[config.mk]
export PLATFORM = ihp-sg13g2
export DESIGN_NAME = pov_fb_arbiter
export DESIGN_NICKNAME = d
export VERILOG_FILES = /design/src/rtl/pov_fb_arbiter.sv
export SDC_FILE = /design/constraint.sdc
export NUM_CORES = 1
export LEC_CHECK = 0
export BUFFER_PORTS_ARGS = -buffer_cell sg13g2_buf_4
export CAP_MARGIN = 15
export CORE_MARGIN = 25
export CORE_UTILIZATION = 50
export DETAILED_ROUTE_END_ITERATION = 8
export GPL_TIMING_DRIVEN = 0
export PLACE_DENSITY = 0.71
export SYNTH_ARGS = -nofsm -noshare
export SYNTH_HDL_FRONTEND = slang
export SYNTH_SLANG_ARGS = --single-unit
[constraint.sdc]
create_clock -name i_clk -period 2 [get_ports i_clk]
set_input_delay 0.3 -clock i_clk [delete_from_list [all_inputs] [get_ports i_clk]]
set_output_delay 0.3 -clock i_clk [all_outputs]
set_load 0.05 [all_outputs]
[src/rtl/pov_fb_arbiter.sv]
// rtl/pov_fb_arbiter.sv - single-port framebuffer arbiter: LED readout vs queued CPU pixel writes
//
// Purpose:
//   Shares one single-port framebuffer RAM between the LED readout path and CPU
//   pixel writes. Readout always wins and has a fixed 3-cycle latency. CPU
//   writes wait in a small FIFO and drain into cycles with no readout request.
//
// Configuration macro: POV_FB_DOUBLE_BUFFER_EN
//   Defined     : two banks. CPU writes target the back bank. A swap request
//                 commits only on a theta wrap, after the write FIFO has drained.
//   Not defined : single bank (fb_addr MSB is 0). swap_done echoes swap_req one
//                 cycle later, so software that polls for it still works.
//
// Ports:
//   i_clk, i_reset         clock, synchronous active-high reset
//   i_rd_req, i_rd_addr    readout request and pixel address
//   o_rd_data, o_rd_valid  readout pixel, valid 3 cycles after the request
//   i_cpu_wr_valid/addr/data, o_cpu_wr_ready
//                          CPU write handshake; a write transfers when valid && ready
//   i_swap_req, i_theta    bank swap request and current angular index
//   o_swap_pending         swap requested but not yet committed
//   o_swap_done            1-cycle pulse when the swap commits
//   o_fifo_level           number of queued CPU writes
//   o_fb_en, o_fb_we, o_fb_addr, o_fb_wdata
//                          registered RAM command; the address is {bank, addr}
//   i_fb_rdata             RAM read data, valid 1 cycle after a read command
module pov_fb_arbiter #(
    parameter int ADDR_BITS  = 14,
    parameter int DATA_BITS  = 24,
    parameter int FIFO_DEPTH = 8,
    parameter int THETA_BITS = 6
) (
    input  logic                            i_clk,
    input  logic                            i_reset,
    input  logic                            i_rd_req,
    input  logic [ADDR_BITS-1:0]            i_rd_addr,
    output logic [DATA_BITS-1:0]            o_rd_data,
    output logic                            o_rd_valid,
    input  logic                            i_cpu_wr_valid,
    output logic                            o_cpu_wr_ready,
    input  logic [ADDR_BITS-1:0]            i_cpu_wr_addr,
    input  logic [DATA_BITS-1:0]            i_cpu_wr_data,
    input  logic                            i_swap_req,
    input  logic [THETA_BITS-1:0]           i_theta,
    output logic                            o_swap_pending,
    output logic                            o_swap_done,
    output logic [$clog2(FIFO_DEPTH):0]     o_fifo_level,
    output logic                            o_fb_en,
    output logic                            o_fb_we,
    output logic [ADDR_BITS:0]              o_fb_addr,
    output logic [DATA_BITS-1:0]            o_fb_wdata,
    input  logic [DATA_BITS-1:0]            i_fb_rdata
);

    localparam int PTR_BITS = $clog2(FIFO_DEPTH);
    localparam int LVL_BITS = PTR_BITS + 1;
    localparam logic [LVL_BITS-1:0] FULL_LVL = LVL_BITS'(FIFO_DEPTH);

    // CPU write FIFO
    logic [ADDR_BITS-1:0] r_fifo_addr [FIFO_DEPTH];
    logic [DATA_BITS-1:0] r_fifo_data [FIFO_DEPTH];
    logic [PTR_BITS-1:0]  r_wr_ptr;
    logic [PTR_BITS-1:0]  r_rd_ptr;
    logic [LVL_BITS-1:0]  r_level;
    // Holds cpu_wr_ready low through reset and for the first cycle after it
    logic                 r_ready_en;

    // RAM command and readout pipeline
    logic                 r_fb_en;
    logic                 r_fb_we;
    logic [ADDR_BITS:0]   r_fb_addr;
    logic [DATA_BITS-1:0] r_fb_wdata;
    logic                 r_rd_p2;
    logic                 r_rd_valid;
    logic [DATA_BITS-1:0] r_rd_data;

    logic w_front;
    logic w_back;
    logic w_wr_ready;
    logic w_push;
    logic w_pop;

    // Readout owns the RAM whenever it asks; the FIFO only gets the leftover cycles
    assign w_push = i_cpu_wr_valid && w_wr_ready;
    assign w_pop  = !i_rd_req && (r_level != '0);

`ifdef POV_FB_DOUBLE_BUFFER_EN
    typedef enum logic [1:0] {
        ST_IDLE      = 2'd0,
        ST_ARMED     = 2'd1,
        ST_WAIT_WRAP = 2'd2
    } state_t;

    state_t                r_state;
    state_t                w_state_next;
    logic                  r_front;
    logic [THETA_BITS-1:0] r_theta_q;
    logic                  w_theta_wrap;
    logic                  w_swap_done;

    // A revolution boundary shows up as theta stepping backwards
    assign w_theta_wrap = (i_theta < r_theta_q);

    always_ff @(posedge i_clk) begin
        if (i_reset) begin
            r_state   <= ST_IDLE;
            r_front   <= 1'b0;
            r_theta_q <= '0;
        end else begin
            r_state   <= w_state_next;
            r_theta_q <= i_theta;
            if (w_swap_done) begin
                r_front <= ~r_front;
            end
        end
    end

    always_comb begin
        w_state_next = r_state;
        w_swap_done  = 1'b0;
        case (r_state)
            ST_IDLE: begin
                if (i_swap_req) begin
                    w_state_next = ST_ARMED;
                end
            end
            ST_ARMED: begin
                // The last drained write may still be on the RAM port this cycle;
                // wait for it so every pre-swap write lands in the old back bank.
                if ((r_level == '0) && !(r_fb_en && r_fb_we)) begin
                    w_state_next = ST_WAIT_WRAP;
                end
            end
            ST_WAIT_WRAP: begin
                if (w_theta_wrap) begin
                    w_swap_done  = 1'b1;
                    w_state_next = ST_IDLE;
                end
            end
            default: begin
                w_state_next = ST_IDLE;
            end
        endcase
    end

    assign w_front        = r_front;
    assign w_back         = ~r_front;
    assign w_wr_ready     = r_ready_en && (r_level < FULL_LVL) && (r_state != ST_ARMED);
    assign o_swap_pending = (r_state != ST_IDLE);
    assign o_swap_done    = w_swap_done;
`else
    logic r_swap_done;
    logic w_unused_theta;

    assign w_unused_theta = ^i_theta;

    always_ff @(posedge i_clk) begin
        if (i_reset) begin
            r_swap_done <= 1'b0;
        end else begin
            r_swap_done <= i_swap_req;
        end
    end

    assign w_front        = 1'b0;
    assign w_back         = 1'b0;
    assign w_wr_ready     = r_ready_en && (r_level < FULL_LVL);
    assign o_swap_pending = 1'b0;
    assign o_swap_done    = r_swap_done;
`endif

    // FIFO storage needs no reset; the pointers define which entries are live
    always_ff @(posedge i_clk) begin
        if (w_push) begin
            r_fifo_addr[r_wr_ptr] <= i_cpu_wr_addr;
            r_fifo_data[r_wr_ptr] <= i_cpu_wr_data;
        end
    end

    always_ff @(posedge i_clk) begin
        if (i_reset) begin
            r_wr_ptr   <= '0;
            r_rd_ptr   <= '0;
            r_level    <= '0;
            r_ready_en <= 1'b0;
            r_fb_en    <= 1'b0;
            r_fb_we    <= 1'b0;
            r_fb_addr  <= '0;
            r_fb_wdata <= '0;
            r_rd_p2    <= 1'b0;
            r_rd_valid <= 1'b0;
            r_rd_data  <= '0;
        end else begin
            r_ready_en <= 1'b1;

            if (w_push) begin
                r_wr_ptr <= r_wr_ptr + PTR_BITS'(1);
            end
            if (w_pop) begin
                r_rd_ptr <= r_rd_ptr + PTR_BITS'(1);
            end
            case ({w_push, w_pop})
                2'b10:   r_level <= r_level + LVL_BITS'(1);
                2'b01:   r_level <= r_level - LVL_BITS'(1);
                default: r_level <= r_level;
            endcase

            // Bank is captured here, so a later swap cannot redirect this access
            if (i_rd_req) begin
                r_fb_en   <= 1'b1;
                r_fb_we   <= 1'b0;
                r_fb_addr <= {w_front, i_rd_addr};
            end else if (w_pop) begin
                r_fb_en    <= 1'b1;
                r_fb_we    <= 1'b1;
                r_fb_addr  <= {w_back, r_fifo_addr[r_rd_ptr]};
                r_fb_wdata <= r_fifo_data[r_rd_ptr];
            end else begin
                r_fb_en <= 1'b0;
                r_fb_we <= 1'b0;
            end

            // RAM returns data the cycle after a read command; register it once more
            r_rd_p2    <= r_fb_en && !r_fb_we;
            r_rd_valid <= r_rd_p2;
            if (r_rd_p2) begin
                r_rd_data <= i_fb_rdata;
            end
        end
    end

    assign o_cpu_wr_ready = w_wr_ready;
    assign o_fifo_level   = r_level;
    assign o_fb_en        = r_fb_en;
    assign o_fb_we        = r_fb_we;
    assign o_fb_addr      = r_fb_addr;
    assign o_fb_wdata     = r_fb_wdata;
    assign o_rd_data      = r_rd_data;
    assign o_rd_valid     = r_rd_valid;

endmodule

[ihp-sg13g2_excerpts/config.mk]
# From ihp-sg13g2/config.mk (excerpt)
# A value set with ?= is a default, which the design's own settings replace.
export DONT_USE_CELLS += \
sg13g2_lgcp_1 \
sg13g2_sighold \
sg13g2_slgcp_1 \
sg13g2_dfrbp_2
export MIN_ROUTING_LAYER    ?= Metal2
export MAX_ROUTING_LAYER    ?= Metal5
[ihp-sg13g2_excerpts/tech.lef]
# From ihp-sg13g2/lef/sg13g2_tech.lef (excerpt)
LAYER Metal2
  TYPE ROUTING ;
  DIRECTION VERTICAL ;
  PITCH 0.48 ;
  WIDTH 0.20 ;
END Metal2
LAYER Metal3
  TYPE ROUTING ;
  DIRECTION HORIZONTAL ;
  PITCH 0.42 ;
  WIDTH 0.20 ;
END Metal3
LAYER Metal4
  TYPE ROUTING ;
  DIRECTION VERTICAL ;
  PITCH 0.48 ;
  WIDTH 0.20 ;
END Metal4
LAYER Metal5
  TYPE ROUTING ;
  DIRECTION HORIZONTAL ;
  PITCH 0.42 ;
  WIDTH 0.20 ;
END Metal5
# From ihp-sg13g2/lef/sg13g2_stdcell.lef (excerpt)
SITE CoreSite
  CLASS CORE ;
  SIZE 0.48 BY 3.78 ;
END CoreSite
[ihp-sg13g2_excerpts/setRC.tcl]
# From ihp-sg13g2/setRC.tcl (excerpt)
# Resistance in kohm and capacitance in pF, per um of wire. Final timing uses extracted values instead.
set_layer_rc -layer Metal2 -resistance 2.53519E-03 -capacitance 1.69121E-04
set_layer_rc -layer Metal3 -resistance 1.54329E-03 -capacitance 1.82832E-04
set_layer_rc -layer Metal4 -resistance 6.31424E-04 -capacitance 1.66454E-04
set_layer_rc -layer Metal5 -resistance 6.84051E-04 -capacitance 8.57431E-05
set_wire_rc -signal -resistance 2.07259E-03 -capacitance 1.73072E-04
set_wire_rc -clock -resistance 2.48603E-03 -capacitance 1.44812E-04
[ihp-sg13g2_excerpts/cells.lib]
/* An excerpt, not the whole library; the values are those that the flow read. It holds, for a
   selection of cell families, the type with the most instances after synthesis. Some cells of the
   worst setup path after synthesis are included. Delay tables are given for some arcs of that path.
   Where several tables fit an arc's edges, the slowest sets its delay; tables that set no delay on
   this path are left out. The other tables are samples, cut to their first index points. Other
   cells, attributes and tables are omitted. */
/* ihp-sg13g2/lib/sg13g2_stdcell_typ_1p20V_25C.lib */
library (sg13g2_stdcell_typ_1p20V_25C) {
  delay_model : table_lookup;
  capacitive_load_unit (1,pf);
  leakage_power_unit : "1pW";
  time_unit : "1ns";
  voltage_unit : "1V";
  input_threshold_pct_fall : 50;
  input_threshold_pct_rise : 50;
  nom_temperature : 25;
  nom_voltage : 1.2;
  output_threshold_pct_fall : 50;
  output_threshold_pct_rise : 50;
  slew_lower_threshold_pct_fall : 20;
  slew_lower_threshold_pct_rise : 20;
  slew_upper_threshold_pct_fall : 80;
  slew_upper_threshold_pct_rise : 80;
  operating_conditions (sg13g2_stdcell_typ_1p20V_25C) {
    process : 1;
    temperature : 25;
    voltage : 1.2;
  }
  lu_table_template (TIMING_DELAY_7x7ds1) {
    variable_1 : input_net_transition;
    variable_2 : total_output_net_capacitance;
  }
  power_lut_template (passive_POWER_7x1ds1) {
    variable_1 : input_transition_time;
  }
  cell (sg13g2_a21oi_1) {
    area : 9.072;
    cell_leakage_power : 114.477;
    pin (Y) {
      direction : "output";
      function : "!((A1*A2)+B1)";
      max_capacitance : 0.3;
    }
    pin (A1) {
      direction : "input";
      capacitance : 0.00301392;
      rise_capacitance : 0.00298592;
      fall_capacitance : 0.00304192;
    }
    pin (A2) {
      direction : "input";
      capacitance : 0.00304949;
      rise_capacitance : 0.00309582;
      fall_capacitance : 0.00300316;
    }
    pin (B1) {
      direction : "input";
      capacitance : 0.00287829;
      rise_capacitance : 0.0029488;
      fall_capacitance : 0.00280779;
    }
  }
  cell (sg13g2_buf_1) {
    area : 7.2576;
    cell_leakage_power : 110.317;
    pin (X) {
      direction : "output";
      function : "A";
      max_capacitance : 0.3;
    }
    pin (A) {
      direction : "input";
      capacitance : 0.00226339;
      rise_capacitance : 0.00229273;
      fall_capacitance : 0.00223405;
    }
  }
  cell (sg13g2_dfrbpq_1) {
    area : 48.9888;
    cell_leakage_power : 510.516;
    pin (Q) {
      direction : "output";
      function : "IQ";
      max_capacitance : 0.3;
    }
    pin (CLK) {
      direction : "input";
      capacitance : 0.00276968;
      rise_capacitance : 0.00296935;
      fall_capacitance : 0.00253673;
      internal_power () {
        rise_power (passive_POWER_7x1ds1) {
          index_1 ("0.0186, 0.0966, 0.174");
          values ( \
            "0.0110468, 0.0106605, 0.0106869" \
          );
        }
      }
    }
    pin (D) {
      direction : "input";
      capacitance : 0.00141962;
      rise_capacitance : 0.00140953;
      fall_capacitance : 0.00142972;
    }
    pin (RESET_B) {
      direction : "input";
      capacitance : 0.00508666;
      rise_capacitance : 0.00509659;
      fall_capacitance : 0.00507838;
    }
    ff (IQ,IQN) {
      clear : "RESET_B'";
      clocked_on : "CLK";
      next_state : "D";
    }
  }
  cell (sg13g2_mux2_1) {
    area : 18.144;
    cell_leakage_power : 246.339;
    pin (X) {
      direction : "output";
      function : "(!S*A0)+(S*A1)";
      max_capacitance : 0.3;
      timing () {
        related_pin : "S";
        timing_sense : negative_unate;
        timing_type : combinational;
        when : "(A0 * !A1)";
        cell_fall (TIMING_DELAY_7x7ds1) {
          index_1 ("0.0186, 0.0966, 0.174, 0.3294, 0.6408, 1.263, 2.5074");
          index_2 ("0.001, 0.0234, 0.039, 0.0648, 0.108, 0.18, 0.3");
          values ( \
            "0.138607, 0.204684, 0.240811, 0.299048, 0.395457, 0.555442, 0.821987", \
            "0.171992, 0.237997, 0.274246, 0.332492, 0.428918, 0.58914, 0.855724", \
            "0.193266, 0.259153, 0.295551, 0.353757, 0.450214, 0.610351, 0.876965", \
            "0.223782, 0.289763, 0.326061, 0.384371, 0.480781, 0.640974, 0.90745", \
            "0.268417, 0.334422, 0.370815, 0.429111, 0.525507, 0.685743, 0.952196", \
            "0.330238, 0.396961, 0.433315, 0.491585, 0.588106, 0.748273, 1.01484", \
            "0.412935, 0.481315, 0.517845, 0.576458, 0.672935, 0.833431, 1.0999" \
          );
        }
      }
    }
    pin (A0) {
      direction : "input";
      capacitance : 0.00278055;
      rise_capacitance : 0.00282301;
      fall_capacitance : 0.00273808;
    }
    pin (A1) {
      direction : "input";
      capacitance : 0.00288461;
      rise_capacitance : 0.0029269;
      fall_capacitance : 0.00284232;
    }
    pin (S) {
      direction : "input";
      capacitance : 0.00505031;
      rise_capacitance : 0.00509659;
      fall_capacitance : 0.00500403;
    }
  }
  cell (sg13g2_nand4_1) {
    area : 10.8864;
    pin (Y) {
      direction : "output";
      function : "!(A*B*C*D)";
      max_capacitance : 0.3;
      timing () {
        related_pin : "D";
        timing_sense : negative_unate;
        timing_type : combinational;
        cell_fall (TIMING_DELAY_7x7ds1) {
          index_1 ("0.0186, 0.0966, 0.174, 0.3294, 0.6408, 1.263, 2.5074");
          index_2 ("0.001, 0.0234, 0.039, 0.0648, 0.108, 0.18, 0.3");
          values ( \
            "0.0829563, 0.26089, 0.383439, 0.585524, 0.924268, 1.4886, 2.429", \
            "0.108794, 0.289985, 0.412895, 0.615797, 0.954387, 1.51909, 2.45905", \
            "0.1265, 0.313436, 0.436884, 0.639755, 0.978807, 1.54337, 2.48389", \
            "0.15249, 0.354015, 0.480567, 0.684932, 1.02435, 1.58912, 2.53059", \
            "0.187634, 0.422377, 0.557601, 0.77073, 1.11463, 1.68012, 2.62139", \
            "0.228723, 0.531543, 0.685669, 0.918641, 1.28188, 1.86062, 2.80524", \
            "0.284925, 0.693449, 0.885356, 1.15815, 1.56272, 2.18255, 3.1595" \
          );
        }
      }
    }
    pin (A) {
      direction : "input";
      capacitance : 0.00287103;
      rise_capacitance : 0.00290247;
      fall_capacitance : 0.00283958;
    }
    pin (B) {
      direction : "input";
      capacitance : 0.00301034;
      rise_capacitance : 0.00310698;
      fall_capacitance : 0.00291369;
    }
    pin (C) {
      direction : "input";
      capacitance : 0.00302907;
      rise_capacitance : 0.00313842;
      fall_capacitance : 0.00291972;
    }
    pin (D) {
      direction : "input";
      capacitance : 0.00299934;
      rise_capacitance : 0.00312127;
      fall_capacitance : 0.00287742;
    }
  }
  cell (sg13g2_nor2_2) {
    area : 10.8864;
    pin (Y) {
      direction : "output";
      function : "!(A+B)";
      max_capacitance : 0.3;
      timing () {
        related_pin : "B";
        timing_sense : negative_unate;
        timing_type : combinational;
        cell_rise (TIMING_DELAY_7x7ds1) {
          index_1 ("0.0186, 0.0966, 0.174, 0.3294, 0.6408, 1.263, 2.5074");
          index_2 ("0.001, 0.0234, 0.039, 0.0648, 0.108, 0.18, 0.3");
          values ( \
            "0.0310609, 0.0993172, 0.144975, 0.219761, 0.344584, 0.552478, 0.899323", \
            "0.0515849, 0.133242, 0.179925, 0.255235, 0.380412, 0.588677, 0.935714", \
            "0.062146, 0.161613, 0.212425, 0.289809, 0.415365, 0.623506, 0.970105", \
            "0.0767924, 0.204997, 0.266687, 0.354271, 0.486423, 0.696637, 1.04305", \
            "0.0960221, 0.26652, 0.346924, 0.456857, 0.612191, 0.839146, 1.19266", \
            "0.121341, 0.34647, 0.454533, 0.599503, 0.797765, 1.07213, 1.46405", \
            "0.153764, 0.45101, 0.594452, 0.790402, 1.05603, 1.41106, 1.90204" \
          );
        }
      }
    }
    pin (A) {
      direction : "input";
      capacitance : 0.00580332;
      rise_capacitance : 0.0057576;
      fall_capacitance : 0.00584904;
    }
    pin (B) {
      direction : "input";
      capacitance : 0.00560432;
      rise_capacitance : 0.00575112;
      fall_capacitance : 0.00545751;
    }
  }
}
# [Word level (Yosys, flattened, before mapping)]
# Memories as Yosys holds them, arrays and structs flattened. A register that Yosys moved wholly into a read port is not among the register bits.
# Index checks and enable logic that the tools add are counted.
[word_totals] ff_bits=54 mem_bits_rw=304 input_bits=87 elab_cells=42 n_memories=2
[memory_table] memory="r_fifo_data" words=8 word_bits=24 read_ports=1 rd_ports_with_merged_regs=1 write_ports=1 line="61" text="logic [DATA_BITS-1:0] r_fifo_data [FIFO_DEPTH];"
[memory_table] memory="r_fifo_addr" words=8 word_bits=14 read_ports=1 rd_ports_with_merged_regs=1 write_ports=1 line="60" text="logic [ADDR_BITS-1:0] r_fifo_addr [FIFO_DEPTH];"
[op_classes] addsub=4 n_lt_le_gt_ge=1 eq_ne=2 mux=10 bitwise=1 reduce_logical=11
[ops] cell="14-bit 2-to-1 mux" n=2
[ops] cell="4-bit case mux with 2 select lines" n=1
[ops] cell="3-bit by 1-bit adder with 3-bit output (second input constant)" n=2
[ops] cell="3-bit 2-to-1 mux" n=2
[ops] cell="1-bit 2-to-1 mux" n=5
[ops] cell="4-bit by 1-bit adder with 4-bit output (second input constant)" n=1
[ops] cell="1-bit logical AND" n=4
[ops] cell="4-bit less-than comparator (second input constant)" n=1
[ops] cell="2-bit nonzero test" n=2
[ops] cell="4-bit nonzero test" n=1
[ops] cell="4-bit by 1-bit subtractor with 4-bit output (second input constant)" n=1
[ops] cell="2-bit by 1-bit equality test with 1-bit output (second input constant)" n=1
[ops] cell="2-bit equality test (second input constant)" n=1
[ops] cell="1-bit logical NOT" n=2
[ops] cell="2-bit AND reduction" n=1
[ops] cell="2-bit OR reduction" n=1
[ops] cell="1-bit inverter" n=1

# [Logic depth before layout (Yosys ltp)]
[depth] word_depth=5 depth_mapped=7 depth_no_buf=4

# [Least setup slack after synthesis]
# Ideal clock, no wire load.
[synth_timing] path_kind="reg2reg" startpoint="register r_level[3] (netlist: o_fifo_level[3])" endpoint="memory r_fifo_addr[3][0]" t_arrival_ns=1.369 setup_slack_ns=0.508 path_stages_with_launch=8 path_buffers=3 synth_period_minus_slack_ns=1.492 cell_sequence="dfrbpq_1 buf_8 nor2b_2 nand4_1 nor2_2 buf_8 buf_8 mux2_1"
[synth_between] elab_chain_len=5
[synth_lines] element="start, declared" line="64" text="logic [LVL_BITS-1:0] r_level;"
[synth_lines] element="start signal, assigned" line="203" text="2'b10: r_level <= r_level + LVL_BITS'(1);"
[synth_lines] element="start signal, assigned" line="204" text="2'b01: r_level <= r_level - LVL_BITS'(1);"
[synth_lines] element="start signal, assigned" line="205" text="default: r_level <= r_level;"
[synth_lines] element="4-bit less-than comparator" line="167" text="assign w_wr_ready = r_ready_en && (r_level < FULL_LVL);"
[synth_lines] element="1-bit logical AND" line="167"
[synth_lines] element="named net o_cpu_wr_ready" line="40" text="output logic o_cpu_wr_ready,"
[synth_lines] element="1-bit logical AND" line="84" text="assign w_push = i_cpu_wr_valid && w_wr_ready;"
[synth_lines] element="1-bit 2-to-1 mux" line="174" text="if (w_push) begin"
[synth_lines] element="1-bit 2-to-1 mux (not written as such)" line="175" text="r_fifo_addr[r_wr_ptr] <= i_cpu_wr_addr;"
[synth_lines] element="end, declared" line="60"
# The timed path passes the listed nets, and every way through them passes these cells.

# [The excerpt's cells in the synthesized netlist]
[synth_cell_usage] lib_cell="dfrbpq_1" n=385 total_area_um2=18860.7
[synth_cell_usage] lib_cell="mux2_1" n=327 total_area_um2=5933.1
[synth_cell_usage] lib_cell="a21oi_1" n=98 total_area_um2=889.1
[synth_cell_usage] lib_cell="buf_1" n=79 total_area_um2=573.4
[synth_cell_usage] lib_cell="nand4_1" n=2 total_area_um2=21.8
[synth_cell_usage] lib_cell="nor2_2" n=2 total_area_um2=21.8
[synth_cell_usage] lib_cell="types not in the excerpt (24)" n=321 total_area_um2=5225.2
[synth_cell_usage] lib_cell="all cells" n=1214 total_area_um2=31524.9

# [Worst setup path after synthesis, arc by arc]
# Ideal clock, no wire load.
[synth_launch] path_kind="reg2reg" launch_clk_at_ns=0.0000
[synth_arcs] lib_cell="dfrbpq_1" pins="CLK to Q" edges="rise to fall" input_slew_ns=0.0000 fanout=2 load_cap_pF=0.0584 cell_delay_ns=0.2777 t_out_ns=0.2777
[synth_arcs] lib_cell="buf_8" pins="A to X" edges="fall to fall" input_slew_ns=0.1830 fanout=6 load_cap_pF=0.0224 cell_delay_ns=0.1350 t_out_ns=0.4127
[synth_arcs] lib_cell="nor2b_2" pins="A to Y" edges="fall to rise" input_slew_ns=0.0307 fanout=4 load_cap_pF=0.0593 cell_delay_ns=0.2086 t_out_ns=0.6213
[synth_arcs] lib_cell="nand4_1" pins="D to Y" edges="rise to fall" input_slew_ns=0.2573 fanout=3 load_cap_pF=0.0160 cell_delay_ns=0.2707 t_out_ns=0.8920
[synth_arcs] lib_cell="nor2_2" pins="B to Y" edges="fall to rise" input_slew_ns=0.2182 fanout=2 load_cap_pF=0.0126 cell_delay_ns=0.1219 t_out_ns=1.0139
[synth_arcs] lib_cell="buf_8" pins="A to X" edges="rise to rise" input_slew_ns=0.1022 fanout=10 load_cap_pF=0.0582 cell_delay_ns=0.1182 t_out_ns=1.1322
[synth_arcs] lib_cell="buf_8" pins="A to X" edges="rise to rise" input_slew_ns=0.0451 fanout=10 load_cap_pF=0.0510 cell_delay_ns=0.0884 t_out_ns=1.2206
[synth_arcs] lib_cell="mux2_1" pins="S to X" edges="rise to fall" input_slew_ns=0.0396 fanout=1 load_cap_pF=0.0014 cell_delay_ns=0.1488 t_out_ns=1.3694
[synth_path_end] t_arrival_ns=1.3694 required_ns=1.8779 setup_slack_ns=0.5085

==> impl_metrics.xml <==
<?xml version="1.0" encoding="UTF-8"?>
<metrics>
  <group name="cts">
    <metric name="cts_buffer_depth" unit="">3</metric>
    <metric name="clk_latency" unit="ps">330</metric>
    <metric name="cts.clk_slew.worst_paths" unit="ps">30</metric>
    <metric name="post_cts_hold_buffer_count" unit="">0</metric>
    <metric name="cts-buffers-inserted" unit="">58</metric>
    <metric name="clock_tree.root_cell" unit="">buf_8</metric>
    <metric name="cts_tree" unit="">done</metric>
    <metric name="ctsHtreeMaxLevel" unit="">3</metric>
    <metric name="clock_sink_count" unit="">385</metric>
  </group>
  <group name="sta">
    <metric name="setup_viol" unit="">0</metric>
    <metric name="fin_hold_ws" unit="ps">126.1</metric>
    <metric name="fin_worst_skew" unit="ps">15.95</metric>
    <metric name="number_of_max_fanout_violations_in_the_final_report" unit="">0</metric>
    <metric name="max-slew-margin-rel" unit="">0.7923</metric>
    <metric name="tightestPinTransition" unit="ps">520.7</metric>
    <metric name="final_setup_tns" unit="ps">0</metric>
    <metric name="timing.final.max_slew_violations" unit="">0</metric>
    <metric name="period_utilization_post_route" unit="">0.9519</metric>
    <metric name="grt_setup_unrepaired" unit="">false</metric>
    <metric name="final.min_clock_period" unit="ps">1904</metric>
    <metric name="max_freq" unit="GHz">0.5253</metric>
    <metric name="timing_hold_violations_final" unit="">0</metric>
  </group>
  <group name="setup_path">
    <metric name="critical_path.reg2reg.endpoint" unit="">o_fb_addr[2]</metric>
    <metric name="worstPathArrival" unit="ps">2110</metric>
    <metric name="critical_path_peak_fanout" unit="">8</metric>
    <metric name="critPathKind" unit="">reg -&gt; reg</metric>
    <metric name="startpoint_type_of_the_worst_setup_path" unit="">register</metric>
    <metric name="reg2reg_slack" unit="ps">100</metric>
    <metric name="endpoint_kind" unit="">register</metric>
    <metric name="worst-endpoint-required" unit="ps">2210</metric>
    <metric name="worst_r2r_path_depth" unit="">9</metric>
  </group>
  <group name="grt">
    <metric name="largest_net_degree_at_the_start_of_global_routing" unit="">9</metric>
    <metric name="globalRouteTotalUtil" unit="">0.08805</metric>
    <metric name="grt.overflow.total" unit="">0</metric>
    <metric name="vias_in_the_first_global_route" unit="">11519</metric>
    <metric name="groute.layer.metal3.usage" unit="">0.1425</metric>
    <metric name="grt_pass1_wl" unit="um">90500</metric>
    <metric name="busiest_layer" unit="">Metal2</metric>
    <metric name="metal2_usage" unit="">0.2161</metric>
    <metric name="grt_antenna_before_repair" unit="">0</metric>
    <metric name="use_metal4" unit="">0.0007613</metric>
  </group>
  <group name="worst_hold_path">
    <metric name="worst_hold_path_cell_count" unit="">2</metric>
    <metric name="min_delay_worst_endpoint" unit="">o_swap_done</metric>
    <metric name="path_type_of_the_worst_min_delay_path" unit="">in -&gt; reg</metric>
    <metric name="min-delay-start" unit="">i_swap_req</metric>
  </group>
  <group name="floorplan">
    <metric name="die_width" unit="um">301.1</metric>
    <metric name="core_area" unit="um2">62510</metric>
    <metric name="floorplan.initialDensity" unit="">0.5043</metric>
    <metric name="placementRows" unit="">66</metric>
    <metric name="floorplan.die_area" unit="um2">90660</metric>
    <metric name="tapCellCount" unit="">0</metric>
    <metric name="num_io_pins" unit="">160</metric>
    <metric name="fp.dieH" unit="um">301.1</metric>
  </group>
  <group name="logic_synthesis">
    <metric name="yosysUniqueCellTypes" unit="">30</metric>
    <metric name="synth_cell_area" unit="um2">31530</metric>
    <metric name="synth_top_area_frac" unit="">0.5983</metric>
    <metric name="netlist.top_cell.by_area" unit="">dfrbpq_1</metric>
    <metric name="fraction_of_the_yosys_area_taken_by_sequential_cells" unit="">0.5983</metric>
    <metric name="post_synth_inst_count" unit="">1214</metric>
    <metric name="ys_ff_latch" unit="">385</metric>
    <metric name="syn-mean-instance-area" unit="um2">25.97</metric>
    <metric name="synth_area_leaders" unit="">dfrbpq_1 60%, mux2_1 19%, mux4_1 8.6%, a21oi_1 2.8%, buf_1 1.8%</metric>
    <metric name="synth.yosys.warnings" unit="">1</metric>
  </group>
  <group name="routing">
    <metric name="detail_route_metal3_wl" unit="um">26930</metric>
    <metric name="wire_per_inst" unit="um">33.07</metric>
    <metric name="routed-wl-metal4" unit="um">898</metric>
    <metric name="wirelength_metal2" unit="um">33580</metric>
    <metric name="remaining_drc_errors" unit="">0</metric>
    <metric name="via_count" unit="">10550</metric>
    <metric name="drc_marker_count_from_the_first_detailed_route_iteration" unit="">409</metric>
    <metric name="routed_via_density" unit="">5.681</metric>
    <metric name="drt_wl_total" unit="um">61420</metric>
    <metric name="post_route_ant_nets" unit="">0</metric>
    <metric name="detail_route.first_pass.iterations" unit="">4</metric>
  </group>
  <group name="cells_and_area">
    <metric name="nNetsFinal" unit="">1937</metric>
    <metric name="finalCoreUtilization" unit="">0.6300</metric>
    <metric name="finish.instance_area" unit="um2">39380</metric>
    <metric name="areaGrowthSynthToFinish" unit="%">24.91</metric>
    <metric name="antenna_cells_inserted" unit="">0</metric>
    <metric name="final_layout_size_suffix_gt1_frac" unit="">0.1400</metric>
  </group>
  <group name="power_and_ir_drop">
    <metric name="total_leakage_power" unit="nW">1740</metric>
    <metric name="cellPowerDensity" unit="nW/um2">599.7</metric>
    <metric name="fin_total_pwr" unit="mW">23.62</metric>
    <metric name="maximum_resistive_drop_on_vdd" unit="V">0.01161</metric>
  </group>
  <group name="placement">
    <metric name="dp.final_hpwl" unit="um">47240</metric>
    <metric name="io_buffer_count" unit="">113</metric>
    <metric name="placed_cell_area" unit="um2">36520</metric>
    <metric name="place.gp.congestion" unit="">0.5195</metric>
  </group>
  <group name="run">
    <metric name="maxCapViolations" unit="">0</metric>
  </group>
  <group name="outcome">
    <metric name="run_status" unit="">finished clean</metric>
  </group>
</metrics>
-- how the worst max path moves through the flow --
stage                                    end  slack (ps)  cells after the start
final                           o_fb_addr[2]         100                      9
after global routing            o_fb_addr[1]          30                      8
after CTS                 r_fifo_data[5][19]           2                      9
after detailed placement   r_fifo_addr[0][2]        -270                     10
after global placement              register         530                      5
after floorplan            r_fifo_addr[3][0]         510                      7
-- repair_timing --
item | CTS | global route
gates resized for setup | 13 | 9
setup endpoints to repair | 113 | 107
pin swaps | 0 | 1
setup buffers | 0 | 1
-- flip-flops by register name (all words and copies together) (netlist names), named ones only --
name          flops
r_rd_ptr          3
r_wr_ptr          3
r_fifo_addr     112
o_swap_done       1
o_fb_en           1
o_rd_valid        1
o_rd_data        24
r_ready_en        1
o_fb_addr        14
o_fb_we           1
r_fifo_data     192
r_rd_p2           1
o_fb_wdata       24
o_fifo_level      4
-- routing by layer --
metal,vias to the layer above,part of all wire
Metal3,110,0.44
Metal4,2,0.015
Metal1,5611,-
Metal2,4827,0.55
Metal5,-,0.00016
-- critical path: stages (launching register included) --
cell	delay, ps
dfrbpq_1	170
buf_1	70
buf_4	120
buf_1	370
buf_2	210
buf_1	280
mux2_1	230
mux4_1	230
nand2_1	60
o21ai_1	40
-- final cells by class --
type	instances	area [um2]
Multi-Input combinational cell	683	11280
Timing Repair Buffer	191	2253
Clock buffer	66	2798
Sequential cell	385	18860
Clock inverter	1	5.443
Tie cell	387	2809
Fill cell	2872	23130
Buffer	130	1299
Inverter	14	76.20
-- report_power, final --
part / internal (mW) / switching [mW] / total, mW
logic: 2.50 / 2.16 / 4.66
clock network: 4.44 / 2.29 / 6.74
registers: 11.8 / 0.374 / 12.2
total: 18.8 / 4.83 / 23.6
-- cells by family (layout without fill, tap and decap cells) --
logic type      Yosys count  count (layout)  share of synthesized area
other cells               2             387                  0.0004604
simple gates            133             133                    0.03810
compound gates          144             144                    0.04183
mux                     398             398                     0.2740
flops                   385             385                     0.5983
xor+xnor                  8               8                   0.003683
buf+inv                 144             402                    0.04363
-- synthesized netlist by cell type --
cell type / count
buf_8: 11
nand3b_1: 1
mux4_1: 71
or2_1: 1
xnor2_1: 6
nand4_1: 2
mux2_1: 327
buf_4: 19
nand2_1: 33
dfrbpq_1: 385
nor2b_2: 1
inv_1: 14
a21oi_1: 98
nor4_1: 1
o21ai_1: 39
nor3_2: 2
a22oi_1: 7
nor2_1: 15
buf_2: 21
nor3_1: 5
nand3_1: 1
nor2_2: 2
tiehi: 1
nor2b_1: 36
nand2b_1: 26
buf_1: 79
and2_1: 3
nor4_2: 4
tielo: 1
xor2_1: 2
-- layout by cell type (no fill, tap or decap), types with 39 or more instances in the layout --
cell type,instances
o21ai_1,39
tiehi,385
a21oi_1,98
buf_4,134
buf_2,39
buf_1,137
mux4_1,71
mux2_1,327
buf_16,57
dfrbpq_1,385
-- through the flow --
| step | instances | setup slack, ps |
|---|---|---|
| finish | 1857 | 96.22 |
| global route | 1857 | 25.71 |
| CTS | 1856 | 1.948 |
| detailed placement | 1789 | -269.2 |
| global placement | 1712 | 528.7 |
| floorplan | 1599 | 508.5 |
No activity file was read; power rests on OpenSTA's default activity.
